Note: the PDK is modified. The flow below ran on IHP SG13G2 with a modified .lib file, in which the cells' delays, pin capacitances and power were randomly rescaled. The results are therefore not those of the original IHP SG13G2. The other PDK files (.lef, .gds, wire RC) are unchanged.

File: config.mk
export PLATFORM = ihp-sg13g2
export DESIGN_NAME = simmem_resp_delay_bank
export DESIGN_NICKNAME = d
export VERILOG_FILES = /design/src/rtl/simmem_pkg.sv /design/src/rtl/simmem_oldest_select.sv /design/src/rtl/simmem_resp_delay_bank.sv
export SDC_FILE = /design/constraint.sdc
export NUM_CORES = 2
export LEC_CHECK = 0
export BUFFER_PORTS_ARGS = -buffer_cell sg13g2_buf_2
export CAP_MARGIN = 10
export CORE_ASPECT_RATIO = 0.7
export CORE_MARGIN = 20
export CORE_UTILIZATION = 40
export DETAILED_ROUTE_END_ITERATION = 6
export GPL_TIMING_DRIVEN = 0
export LIB_FILES = /design/modified/sg13g2_stdcell_typ_1p20V_25C.lib
export PLACE_DENSITY = 0.58
export SETUP_SLACK_MARGIN = 0.4
export SKIP_CTS_REPAIR_TIMING = 1
export SLEW_MARGIN = 20
export SYNTH_ARGS = -nofsm -noshare
export SYNTH_HDL_FRONTEND = slang
export SYNTH_HIERARCHICAL = 1
export SYNTH_SLANG_ARGS = --single-unit
File: constraint.sdc
create_clock -name clk_i -period 2.87 [get_ports clk_i]
set_clock_uncertainty 0.15 [all_clocks]
set_input_delay 0.574 -clock clk_i [delete_from_list [all_inputs] [get_ports clk_i]]
set_output_delay 0.574 -clock clk_i [all_outputs]
set_load 0.1 [all_outputs]
File: src/rtl/simmem_pkg.sv
// Shared types and default sizing for the simulated-memory response delay banks.
package simmem_pkg;

    localparam int RespDelayNumSlots  = 8;
    localparam int RespDelayWidth     = 8;
    localparam int RespDelayIdWidth   = 4;
    localparam int RespDelayDataWidth = 32;

    typedef logic [$clog2(RespDelayNumSlots)-1:0] slot_idx_t;

    // Slot layout at the default rdata/wresp bank widths.
    typedef struct packed {
        logic [RespDelayIdWidth-1:0]   id;
        logic [RespDelayDataWidth-1:0] data;
        logic [RespDelayWidth-1:0]     countdown;
    } resp_slot_t;

endpackage

File: src/rtl/simmem_oldest_select.sv
// Picks the oldest requester under an age matrix (age_i[i][j]=1: j older than i).
module simmem_oldest_select #(
    parameter int N = 8
) (
    input  logic [N-1:0][N-1:0]     age_i,
    input  logic [N-1:0]            req_i,
    output logic [N-1:0]            grant_o,
    output logic [$clog2(N)-1:0]    idx_o
);

    localparam int IdxW = $clog2(N);

    always_comb begin
        grant_o = '0;
        idx_o   = '0;
        for (int i = 0; i < N; i++) begin
            // A requester wins when no other requester is older than it.
            grant_o[i] = req_i[i] && !(|(req_i & age_i[i]));
            if (grant_o[i]) begin
                idx_o = idx_o | IdxW'(i);
            end
        end
    end

endmodule

File: src/rtl/simmem_resp_delay_bank.sv
// Response delay store: per-entry countdown, same-ID ordering, oldest-first release.
// Optional stall counter port enabled by SIMMEM_RESP_DELAY_STALL_COUNT_EN.
module simmem_resp_delay_bank
    import simmem_pkg::*;
#(
    parameter int NumSlots   = RespDelayNumSlots,
    parameter int IDWidth    = RespDelayIdWidth,
    parameter int DataWidth  = RespDelayDataWidth,
    parameter int DelayWidth = RespDelayWidth
) (
    input  logic                          clk_i,
    input  logic                          rst_ni,
    input  logic                          in_valid_i,
    output logic                          in_ready_o,
    input  logic [IDWidth-1:0]            in_id_i,
    input  logic [DataWidth-1:0]          in_data_i,
    input  logic [DelayWidth-1:0]         in_delay_i,
    output logic                          out_valid_o,
    input  logic                          out_ready_i,
    output logic [IDWidth-1:0]            out_id_o,
    output logic [DataWidth-1:0]          out_data_o,
    output logic [$clog2(NumSlots+1)-1:0] occupancy_o
`ifdef SIMMEM_RESP_DELAY_STALL_COUNT_EN
    ,
    output logic [15:0]                   stall_cycles_o
`endif
);

    localparam int IdxW = $clog2(NumSlots);
    localparam int OccW = $clog2(NumSlots + 1);

    typedef struct packed {
        logic [IDWidth-1:0]    id;
        logic [DataWidth-1:0]  data;
        logic [DelayWidth-1:0] countdown;
    } slot_t;

    slot_t                              slot_q [NumSlots];
    slot_t                              slot_d [NumSlots];
    logic [NumSlots-1:0]                valid_q, valid_d;
    logic [NumSlots-1:0][NumSlots-1:0]  age_q, age_d;
    logic                               out_valid_q, out_valid_d;
    logic [IdxW-1:0]                    lock_idx_q, lock_idx_d;
    logic [IDWidth-1:0]                 out_id_q, out_id_d;
    logic [DataWidth-1:0]               out_data_q, out_data_d;
    logic [OccW-1:0]                    occupancy_q, occupancy_d;

    logic                               accept, release_hs;
    logic [IdxW-1:0]                    alloc_idx;
    logic [NumSlots-1:0]                release_mask;
    logic [NumSlots-1:0]                eligible;
    logic [NumSlots-1:0][NumSlots-1:0]  head_grant;
    logic [IdxW-1:0]                    unused_head_idx [NumSlots];
    logic [NumSlots-1:0]                unused_sel_grant;
    logic [IdxW-1:0]                    sel_idx;

    // A slot may leave only when it is the oldest valid entry carrying its ID.
    for (genvar gi = 0; gi < NumSlots; gi++) begin : g_head
        logic [NumSlots-1:0] same_id;

        always_comb begin
            same_id = '0;
            for (int j = 0; j < NumSlots; j++) begin
                same_id[j] = valid_q[j] && (slot_q[j].id == slot_q[gi].id);
            end
        end

        simmem_oldest_select #(.N(NumSlots)) u_head (
            .age_i   (age_q),
            .req_i   (same_id),
            .grant_o (head_grant[gi]),
            .idx_o   (unused_head_idx[gi])
        );

        assign eligible[gi] = valid_q[gi] && (slot_q[gi].countdown == '0)
                              && (head_grant[gi] == (NumSlots'(1) << gi));
    end

    simmem_oldest_select #(.N(NumSlots)) u_sel (
        .age_i   (age_q),
        .req_i   (eligible),
        .grant_o (unused_sel_grant),
        .idx_o   (sel_idx)
    );

    assign in_ready_o = !(&valid_q);
    assign accept     = in_valid_i && in_ready_o;
    assign release_hs = out_valid_q && out_ready_i;

    always_comb begin
        alloc_idx = '0;
        for (int i = NumSlots - 1; i >= 0; i--) begin
            if (!valid_q[i]) begin
                alloc_idx = IdxW'(i);
            end
        end
    end

    // NOTE: every variable gets its default before any branch so no path leaves it unassigned (no latches).
    always_comb begin
        valid_d      = valid_q;
        slot_d       = slot_q;
        age_d        = age_q;
        out_valid_d  = out_valid_q;
        lock_idx_d   = lock_idx_q;
        out_id_d     = out_id_q;
        out_data_d   = out_data_q;
        occupancy_d  = occupancy_q;
        release_mask = '0;

        for (int i = 0; i < NumSlots; i++) begin
            if (valid_q[i] && (slot_q[i].countdown != '0)) begin
                slot_d[i].countdown = slot_q[i].countdown - 1'b1;
            end
        end

        // The presented entry stays locked until its handshake; reselection waits a cycle.
        if (release_hs) begin
            valid_d[lock_idx_q]      = 1'b0;
            release_mask[lock_idx_q] = 1'b1;
            out_valid_d              = 1'b0;
        end else if (!out_valid_q && (|eligible)) begin
            out_valid_d = 1'b1;
            lock_idx_d  = sel_idx;
            out_id_d    = slot_q[sel_idx].id;
            out_data_d  = slot_q[sel_idx].data;
        end

        // Allocation uses registered validity, so a slot freed this edge is not reused yet.
        if (accept) begin
            valid_d[alloc_idx] = 1'b1;
            slot_d[alloc_idx]  = '{id: in_id_i, data: in_data_i, countdown: in_delay_i};
            for (int r = 0; r < NumSlots; r++) begin
                age_d[r][alloc_idx] = 1'b0;
            end
            age_d[alloc_idx] = valid_q & ~release_mask;
        end

        case ({accept, release_hs})
            2'b10:   occupancy_d = occupancy_q + OccW'(1);
            2'b01:   occupancy_d = occupancy_q - OccW'(1);
            default: occupancy_d = occupancy_q;
        endcase
    end

    // NOTE: state registers use non-blocking assignments so all flops update together at the edge.
    always_ff @(posedge clk_i or negedge rst_ni) begin
        if (!rst_ni) begin
            // NOTE: the slot store is flop-based and small, so it is cleared in full on reset.
            for (int i = 0; i < NumSlots; i++) begin
                slot_q[i] <= '0;
            end
            valid_q     <= '0;
            age_q       <= '0;
            out_valid_q <= 1'b0;
            lock_idx_q  <= '0;
            out_id_q    <= '0;
            out_data_q  <= '0;
            occupancy_q <= '0;
        end else begin
            slot_q      <= slot_d;
            valid_q     <= valid_d;
            age_q       <= age_d;
            out_valid_q <= out_valid_d;
            lock_idx_q  <= lock_idx_d;
            out_id_q    <= out_id_d;
            out_data_q  <= out_data_d;
            occupancy_q <= occupancy_d;
        end
    end

    assign out_valid_o = out_valid_q;
    assign out_id_o    = out_id_q;
    assign out_data_o  = out_data_q;
    assign occupancy_o = occupancy_q;

`ifdef SIMMEM_RESP_DELAY_STALL_COUNT_EN
    logic [15:0] stall_q, stall_d;

    always_comb begin
        stall_d = stall_q;
        if (out_valid_q && !out_ready_i && (stall_q != 16'hFFFF)) begin
            stall_d = stall_q + 16'd1;
        end
    end

    always_ff @(posedge clk_i or negedge rst_ni) begin
        if (!rst_ni) begin
            stall_q <= '0;
        end else begin
            stall_q <= stall_d;
        end
    end

    assign stall_cycles_o = stall_q;
`endif

endmodule

File: ihp-sg13g2_excerpts/config.mk
# Some lines of ihp-sg13g2/config.mk
# A value set with ?= is a default, which the design's own settings replace.
export DONT_USE_CELLS += \
sg13g2_lgcp_1 \
sg13g2_sighold \
sg13g2_slgcp_1 \
sg13g2_dfrbp_2
export IO_PLACER_V ?= Metal2
export IO_PLACER_H ?= Metal3
export MIN_ROUTING_LAYER    ?= Metal2
export MAX_ROUTING_LAYER    ?= Metal5
File: ihp-sg13g2_excerpts/tech.lef
# Some lines of ihp-sg13g2/lef/sg13g2_tech.lef
LAYER Metal1
  TYPE ROUTING ;
  DIRECTION HORIZONTAL ;
  PITCH 0.42 ;
  WIDTH 0.16 ;
END Metal1
LAYER Metal2
  TYPE ROUTING ;
  DIRECTION VERTICAL ;
  PITCH 0.48 ;
  WIDTH 0.20 ;
END Metal2
LAYER Metal3
  TYPE ROUTING ;
  DIRECTION HORIZONTAL ;
  PITCH 0.42 ;
  WIDTH 0.20 ;
END Metal3
LAYER Metal4
  TYPE ROUTING ;
  DIRECTION VERTICAL ;
  PITCH 0.48 ;
  WIDTH 0.20 ;
END Metal4
LAYER Metal5
  TYPE ROUTING ;
  DIRECTION HORIZONTAL ;
  PITCH 0.42 ;
  WIDTH 0.20 ;
END Metal5
# Some lines of ihp-sg13g2/lef/sg13g2_stdcell.lef
SITE CoreSite
  CLASS CORE ;
  SIZE 0.48 BY 3.78 ;
END CoreSite
File: ihp-sg13g2_excerpts/setRC.tcl
# Some lines of ihp-sg13g2/setRC.tcl
# kohm/um and pF/um, for estimates until the routed wires are extracted.
set_layer_rc -layer Metal2 -resistance 2.53519E-03 -capacitance 1.69121E-04
set_layer_rc -layer Metal3 -resistance 1.54329E-03 -capacitance 1.82832E-04
set_layer_rc -layer Metal4 -resistance 6.31424E-04 -capacitance 1.66454E-04
set_layer_rc -layer Metal5 -resistance 6.84051E-04 -capacitance 8.57431E-05
set_wire_rc -signal -resistance 2.07259E-03 -capacitance 1.73072E-04
set_wire_rc -clock -resistance 2.48603E-03 -capacitance 1.44812E-04
File: ihp-sg13g2_excerpts/modified/cells.lib
/* modified .lib: these are not the original PDK's values */
/* An excerpt, not the whole library; the values are the modified ones that the flow read. It holds,
   for a selection of cell families, the type with the most total area after synthesis. It also
   covers part of the worst setup path after layout. Delay tables are given for some arcs of that
   path, cut to the rows and columns near its slews and loads. The other tables are samples, cut to
   their first index points. Other cells, attributes and tables are omitted. */
/* /design/modified/sg13g2_stdcell_typ_1p20V_25C.lib (modified) */
library (sg13g2_stdcell_typ_1p20V_25C) {
  delay_model : table_lookup;
  capacitive_load_unit (1,pf);
  leakage_power_unit : "1pW";
  time_unit : "1ns";
  voltage_unit : "1V";
  input_threshold_pct_fall : 50;
  input_threshold_pct_rise : 50;
  nom_voltage : 1.2;
  output_threshold_pct_fall : 50;
  output_threshold_pct_rise : 50;
  slew_lower_threshold_pct_fall : 20;
  slew_lower_threshold_pct_rise : 20;
  slew_upper_threshold_pct_fall : 80;
  slew_upper_threshold_pct_rise : 80;
  power_lut_template (POWER_7x7ds1) {
    variable_1 : input_transition_time;
    variable_2 : total_output_net_capacitance;
  }
  lu_table_template (TIMING_DELAY_7x7ds1) {
    variable_1 : input_net_transition;
    variable_2 : total_output_net_capacitance;
  }
  power_lut_template (passive_POWER_7x1ds1) {
    variable_1 : input_transition_time;
  }
  cell (sg13g2_a21oi_1) {
    area : 9.072;
    pin (Y) {
      direction : "output";
      function : "!((A1*A2)+B1)";
      timing () {
        related_pin : "A1";
        timing_sense : negative_unate;
        timing_type : combinational;
        cell_fall (TIMING_DELAY_7x7ds1) {
          index_1 ("0.0186, 0.0966");
          index_2 ("0.001, 0.0234");
          values ( \
            "0.0390923, 0.132934", \
            "0.0679463, 0.174524" \
          );
        }
      }
    }
    pin (A1) {
      direction : "input";
      capacitance : 0.00217002;
    }
    pin (A2) {
      direction : "input";
      capacitance : 0.00219563;
    }
    pin (B1) {
      direction : "input";
      capacitance : 0.00207237;
    }
  }
  cell (sg13g2_a22oi_1) {
    area : 10.8486;
    cell_leakage_power : 73.5985;
    pin (Y) {
      direction : "output";
      function : "!((A1*A2)+(B1*B2))";
      internal_power () {
        related_pin : "B2";
        rise_power (POWER_7x7ds1) {
          index_1 ("0.0186, 0.0966, 0.174");
          index_2 ("0.001, 0.0234");
          values ( \
            "0.00414095, 0.00453197", \
            "0.00371719, 0.00417013", \
            "0.00380105, 0.00413906" \
          );
        }
      }
    }
    pin (A1) {
      direction : "input";
      capacitance : 0.0022346;
    }
    pin (A2) {
      direction : "input";
      capacitance : 0.0022289;
    }
    pin (B1) {
      direction : "input";
      capacitance : 0.00218727;
    }
    pin (B2) {
      direction : "input";
      capacitance : 0.00217108;
    }
  }
  cell (sg13g2_and4_1) {
    area : 14.5152;
    cell_leakage_power : 110.894;
    pin (X) {
      direction : "output";
      function : "(A*B*C*D)";
      timing () {
        related_pin : "D";
        timing_sense : positive_unate;
        timing_type : combinational;
        cell_rise (TIMING_DELAY_7x7ds1) {
          index_1 ("0.0186, 0.0966, 0.174");
          index_2 ("0.001, 0.0234");
          values ( \
            "0.136876, 0.218065", \
            "0.164267, 0.245831", \
            "0.184384, 0.266974" \
          );
        }
      }
    }
    pin (A) {
      direction : "input";
      capacitance : 0.00194321;
    }
    pin (B) {
      direction : "input";
      capacitance : 0.00204655;
    }
    pin (C) {
      direction : "input";
      capacitance : 0.00204278;
    }
    pin (D) {
      direction : "input";
      capacitance : 0.0020493;
    }
  }
  cell (sg13g2_buf_1) {
    area : 7.2576;
    cell_leakage_power : 87.1504;
    pin (X) {
      direction : "output";
      function : "A";
    }
    pin (A) {
      direction : "input";
      capacitance : 0.00174281;
    }
  }
  cell (sg13g2_buf_2) {
    area : 9.072;
    pin (X) {
      direction : "output";
      function : "A";
      timing () {
        related_pin : "A";
        timing_sense : positive_unate;
        timing_type : combinational;
        cell_rise (TIMING_DELAY_7x7ds1) {
          index_1 ("0.0966, 0.174, 0.3294");
          index_2 ("0.001, 0.0468");
          values ( \
            "0.103794, 0.182843", \
            "0.130684, 0.211376", \
            "0.169599, 0.254986" \
          );
        }
      }
    }
    pin (A) {
      direction : "input";
      capacitance : 0.00201683;
    }
  }
  cell (sg13g2_dfrbpq_1) {
    area : 48.9888;
    cell_leakage_power : 260.363;
    pin (Q) {
      direction : "output";
      function : "IQ";
      timing () {
        related_pin : "CLK";
        timing_sense : non_unate;
        timing_type : rising_edge;
        cell_rise (TIMING_DELAY_7x7ds1) {
          index_1 ("0.0186, 0.0966, 0.174");
          index_2 ("0.001, 0.0234");
          values ( \
            "0.184448, 0.261436", \
            "0.228782, 0.306448", \
            "0.259071, 0.336595" \
          );
        }
      }
    }
    pin (CLK) {
      direction : "input";
      capacitance : 0.00221574;
      internal_power () {
        rise_power (passive_POWER_7x1ds1) {
          index_1 ("0.0186, 0.0966, 0.174");
          values ( \
            "0.0159074, 0.0153511, 0.0153891" \
          );
        }
      }
    }
    pin (D) {
      direction : "input";
      capacitance : 0.0011357;
    }
    pin (RESET_B) {
      direction : "input";
      capacitance : 0.00406933;
    }
    ff (IQ,IQN) {
      clear : "RESET_B'";
      clocked_on : "CLK";
      next_state : "D";
    }
  }
  cell (sg13g2_inv_1) {
    area : 5.4432;
    cell_leakage_power : 28.9815;
    pin (Y) {
      direction : "output";
      function : "!(A)";
      timing () {
        related_pin : "A";
        timing_sense : negative_unate;
        timing_type : combinational;
        cell_rise (TIMING_DELAY_7x7ds1) {
          index_1 ("0.0186, 0.0966, 0.174");
          index_2 ("0.001, 0.0234");
          values ( \
            "0.0195365, 0.0806521", \
            "0.0378417, 0.12101", \
            "0.0469863, 0.152978" \
          );
        }
      }
    }
    pin (A) {
      direction : "input";
      capacitance : 0.00209324;
    }
  }
  cell (sg13g2_mux2_1) {
    area : 18.144;
    cell_leakage_power : 130.56;
    pin (X) {
      direction : "output";
      function : "(!S*A0)+(S*A1)";
      timing () {
        related_pin : "A1";
        timing_sense : positive_unate;
        timing_type : combinational;
        cell_fall (TIMING_DELAY_7x7ds1) {
          index_1 ("0.0186, 0.0966, 0.174");
          index_2 ("0.001, 0.0234, 0.039");
          values ( \
            "0.105723, 0.187227, 0.228121", \
            "0.140256, 0.222836, 0.263942", \
            "0.166442, 0.251339, 0.292745" \
          );
        }
      }
      internal_power () {
        related_pin : "S";
        rise_power (POWER_7x7ds1) {
          index_1 ("0.0186, 0.0966, 0.174");
          index_2 ("0.001, 0.0234");
          values ( \
            "0.0108921, 0.0113488", \
            "0.0107825, 0.0112161", \
            "0.0107451, 0.0110937" \
          );
        }
      }
    }
    pin (A0) {
      direction : "input";
      capacitance : 0.00300299;
    }
    pin (A1) {
      direction : "input";
      capacitance : 0.00311538;
    }
    pin (S) {
      direction : "input";
      capacitance : 0.00545433;
    }
  }
  cell (sg13g2_nand2b_1) {
    area : 9.072;
    cell_leakage_power : 65.5952;
    pin (Y) {
      direction : "output";
      function : "!(!A_N*B)";
      timing () {
        related_pin : "B";
        timing_sense : negative_unate;
        timing_type : combinational;
        cell_fall (TIMING_DELAY_7x7ds1) {
          index_1 ("0.0186, 0.0966, 0.174");
          index_2 ("0.001, 0.0234, 0.039");
          values ( \
            "0.03142, 0.10998, 0.163063", \
            "0.0507704, 0.139412, 0.193263", \
            "0.0626035, 0.16503, 0.221564" \
          );
        }
      }
    }
    pin (A_N) {
      direction : "input";
      capacitance : 0.00235429;
    }
    pin (B) {
      direction : "input";
      capacitance : 0.00317664;
    }
  }
  cell (sg13g2_nor3_2) {
    area : 16.3296;
    pin (Y) {
      direction : "output";
      function : "!(A+B+C)";
      timing () {
        related_pin : "C";
        timing_sense : negative_unate;
        timing_type : combinational;
        cell_rise (TIMING_DELAY_7x7ds1) {
          index_1 ("0.0186, 0.0966");
          index_2 ("0.001, 0.0468");
          values ( \
            "0.0472239, 0.258597", \
            "0.0709179, 0.288496" \
          );
        }
      }
    }
    pin (A) {
      direction : "input";
      capacitance : 0.00524132;
    }
    pin (B) {
      direction : "input";
      capacitance : 0.00523414;
    }
    pin (C) {
      direction : "input";
      capacitance : 0.00507038;
    }
  }
  cell (sg13g2_nor4_1) {
    area : 10.8864;
    cell_leakage_power : 79.8094;
    pin (Y) {
      direction : "output";
      function : "!(A+B+C+D)";
    }
    pin (A) {
      direction : "input";
      capacitance : 0.00271794;
    }
    pin (B) {
      direction : "input";
      capacitance : 0.00273273;
    }
    pin (C) {
      direction : "input";
      capacitance : 0.00270482;
    }
    pin (D) {
      direction : "input";
      capacitance : 0.00257766;
    }
  }
  cell (sg13g2_o21ai_1) {
    area : 9.072;
    cell_leakage_power : 97.5128;
    pin (Y) {
      direction : "output";
      function : "!((A1+A2)*B1)";
      timing () {
        related_pin : "A1";
        timing_sense : negative_unate;
        timing_type : combinational;
        cell_rise (TIMING_DELAY_7x7ds1) {
          index_1 ("0.0186, 0.0966, 0.174");
          index_2 ("0.001, 0.0234, 0.039");
          values ( \
            "0.0621626, 0.207973, 0.307815", \
            "0.0886739, 0.23811, 0.338215", \
            "0.105912, 0.263901, 0.364373" \
          );
        }
      }
    }
    pin (A1) {
      direction : "input";
      capacitance : 0.00360756;
    }
    pin (A2) {
      direction : "input";
      capacitance : 0.00357444;
    }
    pin (B1) {
      direction : "input";
      capacitance : 0.0034343;
    }
  }
  cell (sg13g2_or4_1) {
    area : 14.5152;
    cell_leakage_power : 63.2956;
    pin (X) {
      direction : "output";
      function : "(A+B+C+D)";
      timing () {
        related_pin : "B";
        timing_sense : positive_unate;
        timing_type : combinational;
        cell_rise (TIMING_DELAY_7x7ds1) {
          index_1 ("0.0186, 0.0966");
          index_2 ("0.001, 0.0234, 0.039");
          values ( \
            "0.0687727, 0.139087, 0.184344", \
            "0.111368, 0.182047, 0.227255" \
          );
        }
      }
    }
    pin (A) {
      direction : "input";
      capacitance : 0.00230319;
    }
    pin (B) {
      direction : "input";
      capacitance : 0.00222246;
    }
    pin (C) {
      direction : "input";
      capacitance : 0.00219331;
    }
    pin (D) {
      direction : "input";
      capacitance : 0.00212024;
    }
  }
  cell (sg13g2_xor2_1) {
    area : 14.5152;
    cell_leakage_power : 118.283;
    pin (X) {
      direction : "output";
      function : "(A^B)";
      timing () {
        related_pin : "A";
        timing_sense : non_unate;
        timing_type : combinational;
        cell_fall (TIMING_DELAY_7x7ds1) {
          index_1 ("0.0966, 0.174");
          index_2 ("0.001, 0.0234");
          values ( \
            "0.0740375, 0.178125", \
            "0.0932515, 0.210756" \
          );
        }
      }
    }
    pin (A) {
      direction : "input";
      capacitance : 0.00413659;
    }
    pin (B) {
      direction : "input";
      capacitance : 0.00369764;
    }
  }
}
(results with the modified .lib)
=== Use of the excerpt's cells after synthesis ===
{| class="wikitable"
|+ Cells by type
! cell type !! count !! area of all instances (µm²)
|-
| dfrbpq_1 || 468 || 22926.8
|-
| mux2_1 || 377 || 6840.3
|-
| a22oi_1 || 236 || 2560.3
|-
| xor2_1 || 120 || 1741.8
|-
| buf_1 || 141 || 1023.3
|-
| o21ai_1 || 112 || 1016.1
|-
| a21oi_1 || 109 || 988.8
|-
| and4_1 || 64 || 929.0
|-
| nand2b_1 || 97 || 880.0
|-
| buf_2 || 62 || 562.5
|-
| nor4_1 || 49 || 533.4
|-
| or4_1 || 33 || 479.0
|-
| inv_1 || 45 || 244.9
|-
| nor3_2 || 2 || 32.7
|-
| types not in the excerpt (22) || 498 || 7326.5
|-
| total || 2413 || 48085.4
|}

=== Worst setup path after layout, arc by arc ===
With extracted wires. A load is pins plus wire; the timer also models wire resistance, so a delay can differ from the table's value at that load.

* Path type: register to register
* Launch clock arrival: 0.3286 ns

{| class="wikitable"
|+ Arc by arc
! cell type !! arc !! edges !! input wire delay (ns) !! slew at the input (ns) !! output load (pF) !! arc delay (ns)
|-
| dfrbpq_1 || CLK->Q || rise->rise || 0.0000 || 0.0248 || 0.0040 || 0.1984
|-
| buf_4 || A->X || rise->rise || 0.0000 || 0.0330 || 0.0150 || 0.0998
|-
| buf_4 || A->X || rise->rise || 0.0001 || 0.0357 || 0.0745 || 0.1540
|-
| xor2_1 || A->X || rise->fall || 0.0021 || 0.0986 || 0.0063 || 0.0992
|-
| nor4_2 || A->Y || fall->rise || 0.0000 || 0.0661 || 0.0100 || 0.1846
|-
| buf_2 || A->X || rise->rise || 0.0001 || 0.1465 || 0.0141 || 0.1439
|-
| and2_2 || A->X || rise->rise || 0.0005 || 0.0484 || 0.0404 || 0.1591
|-
| a21oi_1 || A1->Y || rise->fall || 0.0008 || 0.0954 || 0.0049 || 0.0861
|-
| and4_1 || B->X || fall->fall || 0.0001 || 0.0824 || 0.0115 || 0.1244
|-
| nor4_2 || A->Y || fall->rise || 0.0003 || 0.0476 || 0.0365 || 0.3398
|-
| nand2_1 || A->Y || rise->fall || 0.0015 || 0.3583 || 0.0061 || 0.1048
|-
| nor3_2 || C->Y || fall->rise || 0.0001 || 0.0800 || 0.0073 || 0.0957
|-
| buf_8 || A->X || rise->rise || 0.0000 || 0.0936 || 0.0729 || 0.1316
|-
| nand2b_1 || B->Y || rise->fall || 0.0055 || 0.0567 || 0.0055 || 0.0575
|-
| a21oi_2 || B1->Y || fall->rise || 0.0000 || 0.0402 || 0.0034 || 0.0540
|-
| and4_1 || D->X || rise->rise || 0.0000 || 0.0523 || 0.0136 || 0.1943
|-
| or4_1 || B->X || rise->rise || 0.0003 || 0.0767 || 0.0136 || 0.1399
|-
| buf_8 || A->X || rise->rise || 0.0004 || 0.0680 || 0.0252 || 0.0991
|-
| buf_16 || A->X || rise->rise || 0.0007 || 0.0307 || 0.1525 || 0.0991
|-
| buf_16 || A->X || rise->rise || 0.0060 || 0.0574 || 0.0235 || 0.0878
|-
| buf_16 || A->X || rise->rise || 0.0005 || 0.0239 || 0.1277 || 0.0909
|-
| mux4_1 || S0->X || rise->fall || 0.0045 || 0.0497 || 0.0067 || 0.2522
|-
| mux2_1 || A1->X || fall->fall || 0.0001 || 0.0525 || 0.0152 || 0.1727
|-
| mux2_1 || A1->X || fall->fall || 0.0003 || 0.0770 || 0.0046 || 0.1449
|}

* Arrival: 3.6664 ns
* Required time: 2.9168 ns
* Setup slack: -0.7496 ns

(results with the modified .lib)
==> results_dict.tcl <==
set metrics [dict create \
    status "finished, violations left" \
    violations "fanout limit, setup timing" \
    drv_fanout 1 \
    reg2regPathDepth 23 \
    p_total_mw 41.6 \
    final_cells 2896 \
    fin_ws_ns -0.750 \
    grt_setup_unrepaired "true" \
    p_int_mw 30.7 \
    placementRows 75 \
    crit_start "slot_q[85]" \
    cts.sinks 468 \
    hold_path.class "flip-flop to flip-flop" \
    fin_area_sq_mm 0.0578 \
    vias_per_cell 7.88 \
    gp_congestion 0.566 \
    p_switching_mw 10.9 \
    fp.dieH_um 329 \
    path_common_cell "buf_16" \
    fmax_mhz 276 \
    pwr-share-seq 0.490 \
    dr.pass1.iters 6 \
    area_growth_syn_to_layout_pct 21.2 \
    slew_viol_final 0 \
    cp-endpoint "out_id_o[1]" \
    reg2reg_from "slot_q[85]" \
    cts.htree.levels 4 \
    layout-drive-gt1-share 0.181 \
    r2r_setup_slack_ns -0.75 \
    synth_nets 2431 \
    postPlaceCellArea_sq_mm 0.0511 \
    power_frac_clock 0.140 \
    cts_root_buf "buf_16" \
    cts_tree "done" \
    cp-end-kind "flip-flop" \
    place_hpwl_mm 113 \
    drc_errors 0 \
    drt_wl_total_mm 150 \
    ios 90 \
    worstPathCellList "buf_4, buf_4, xor2_1, nor4_2, buf_2, and2_2, a21oi_1, and4_1, nor4_2, nand2_1, nor3_2, buf_8, nand2b_1, a21oi_2, and4_1, or4_1, buf_8, buf_16, buf_16, buf_16, mux4_1, mux2_1, mux2_1" \
    drv_cap 0 \
    power_density_mw_per_mm2 719 \
    clkTransAtPathRegs_ns 0.03 \
    clockBufferDepth 3 \
    finalSetupViolCount 39 \
    wl_metal2_mm 56.4 \
    design.core.area_sq_mm 0.117 \
    initial_utilization 0.408 \
    fin_tns_setup_ns -26.43 \
    hold_violations 0 \
    crit_required_ns 2.92 \
    vdd_ir_drop_max_uv 12900 \
    combPwrFrac 0.370 \
    grt_pass1_vias 22800 \
    layout_min_cycle_time_ns 3.62 \
    grt_max_degree 17 \
    cts_inserted_buffers 76 \
    dieArea_sq_mm 0.149 \
    relSlewSlack 0.759 \
    post_drt_wl_per_cell_um 51.7 \
    cp_max_fo 8 \
    syn_area_per_cell_sq_um 20.0 \
    port_buffers 44 \
    tap_cells 0 \
    die_w_um 453 \
    gr-total-overflow 0 \
    route.vias.total 22800 \
    metal4_length_mm 11.9 \
    slowest_stage "nor4_2" \
    syn_area_sq_mm 0.0477 \
    final.fill_count 6379 \
    placed_cells 2705 \
    p_sw_frac 0.262 \
    period_share 1.26 \
    synthCells 2383 \
    critPathKind "flip-flop to flip-flop" \
    nets 2938 \
    drtIter0Drc 2222 \
    worst_pin_slew_ns 0.604 \
    worstPathArrival_ns 3.67 \
    yosysWarnings 12 \
    critPathLaunchType "flip-flop" \
    grt_pass1_wl_mm 205 \
    post-route-util 0.495 \
    worstSkewPairLatency_ns 0.35 \
    reg2reg_to "out_id_o[1]" \
    leakage_nw 3140 \
    route.metal3.wl_mm 71.0 \
    crit_path_max_incr_delay_ns 0.34 \
    track_usage 0.126 \
    antenna_found_initial 3 \
    ant_nets 0 \
]
-- power groups by stage --
stage	sequential (mW)	combinational [mW]	clock (mW)
after floorplan	20.8	8.81	0
after CTS	20.3	13.7	5.82
after global placement	21.1	11.9	0
final	20.4	15.4	5.83
after detailed placement	20.4	13.6	0
after global routing	20.5	16.0	6.06
-- layout by cell type (no fill, tap or decap), drive strengths merged, types with 12 or more instances in the layout --
cell type	count
nor2b	26
nor2	48
xnor2	26
buf	751
dfrbpq	468
a21o	16
inv	46
nand2b	96
nor4	59
and2	66
mux2	377
nand3	18
o21ai	112
or2	12
nand2	105
a22oi	233
and4	73
xor2	120
a21oi	118
mux4	72
nor3	24
-- area by class of cell --
class | count | area, sq um | share of cell area
antenna | 2 | 10.9 | 0.000188
buffer | 241 | 3380 | 0.0585
clock buffer | 81 | 3670 | 0.0636
clock inverter | 1 | 10.9 | 0.000188
inverter | 45 | 249 | 0.00430
multi-input combinational | 1629 | 22600 | 0.391
sequential | 468 | 22900 | 0.397
timing repair buffer | 429 | 4950 | 0.0857
-- flip-flops by register name (all words and copies together), names as in the netlist --
signal	flops
age_q	64
lock_idx_q	3
occupancy_o	4
out_data_o	32
out_id_o	4
out_valid_o	1
slot_q	352
valid_q	8
-- metal layers --
metal | GRT usage | up-vias | share of wire
Metal5 | 0.0264 | - | 0.069
Metal4 | 0.0164 | 507 | 0.080
Metal3 | 0.226 | 1598 | 0.47
Metal2 | 0.233 | 10500 | 0.38
Metal1 | - | 10200 | -
-- critical path, delay by kind of cell, from the launching register on --
kind | cells | cell delay [ns]
AO/OA/AOI/OAI | 2 | 0.14
buffers and inverters | 8 | 0.90
XOR/XNOR | 1 | 0.10
multiplexers | 3 | 0.56
flip-flops | 1 | 0.20
AND/OR/NAND/NOR | 9 | 1.39
-- worst min-delay path by stage --
| stage | startpoint | endpoint | slack [ns] | cells past startpoint |
|---|---|---|---|---|
| 2_1_floorplan | slot_q[183] | slot_q[183] | 0.15 | 2 |
| 3_3_place_gp | occupancy_o[3] | occupancy_o[3] | 0.15 | 1 |
| 3_5_place_dp | occupancy_o[3] | occupancy_o[3] | 0.16 | 1 |
| 4_1_cts | occupancy_o[3] | occupancy_o[3] | 0.17 | 1 |
| 5_1_grt | occupancy_o[1] | occupancy_o[1] | 0.19 | 1 |
| 6_report | occupancy_o[3] | occupancy_o[3] | 0.16 | 1 |
-- metrics by stage --
step,hold WS [ns],worst slack (ns)
floorplan,0.151,0.122
global placement,0.154,-3.72
detailed placement,0.160,-2.29
CTS,0.168,-2.36
global route,0.186,-0.782
finish,0.161,-0.750
(Power assumes the default switching activity.)
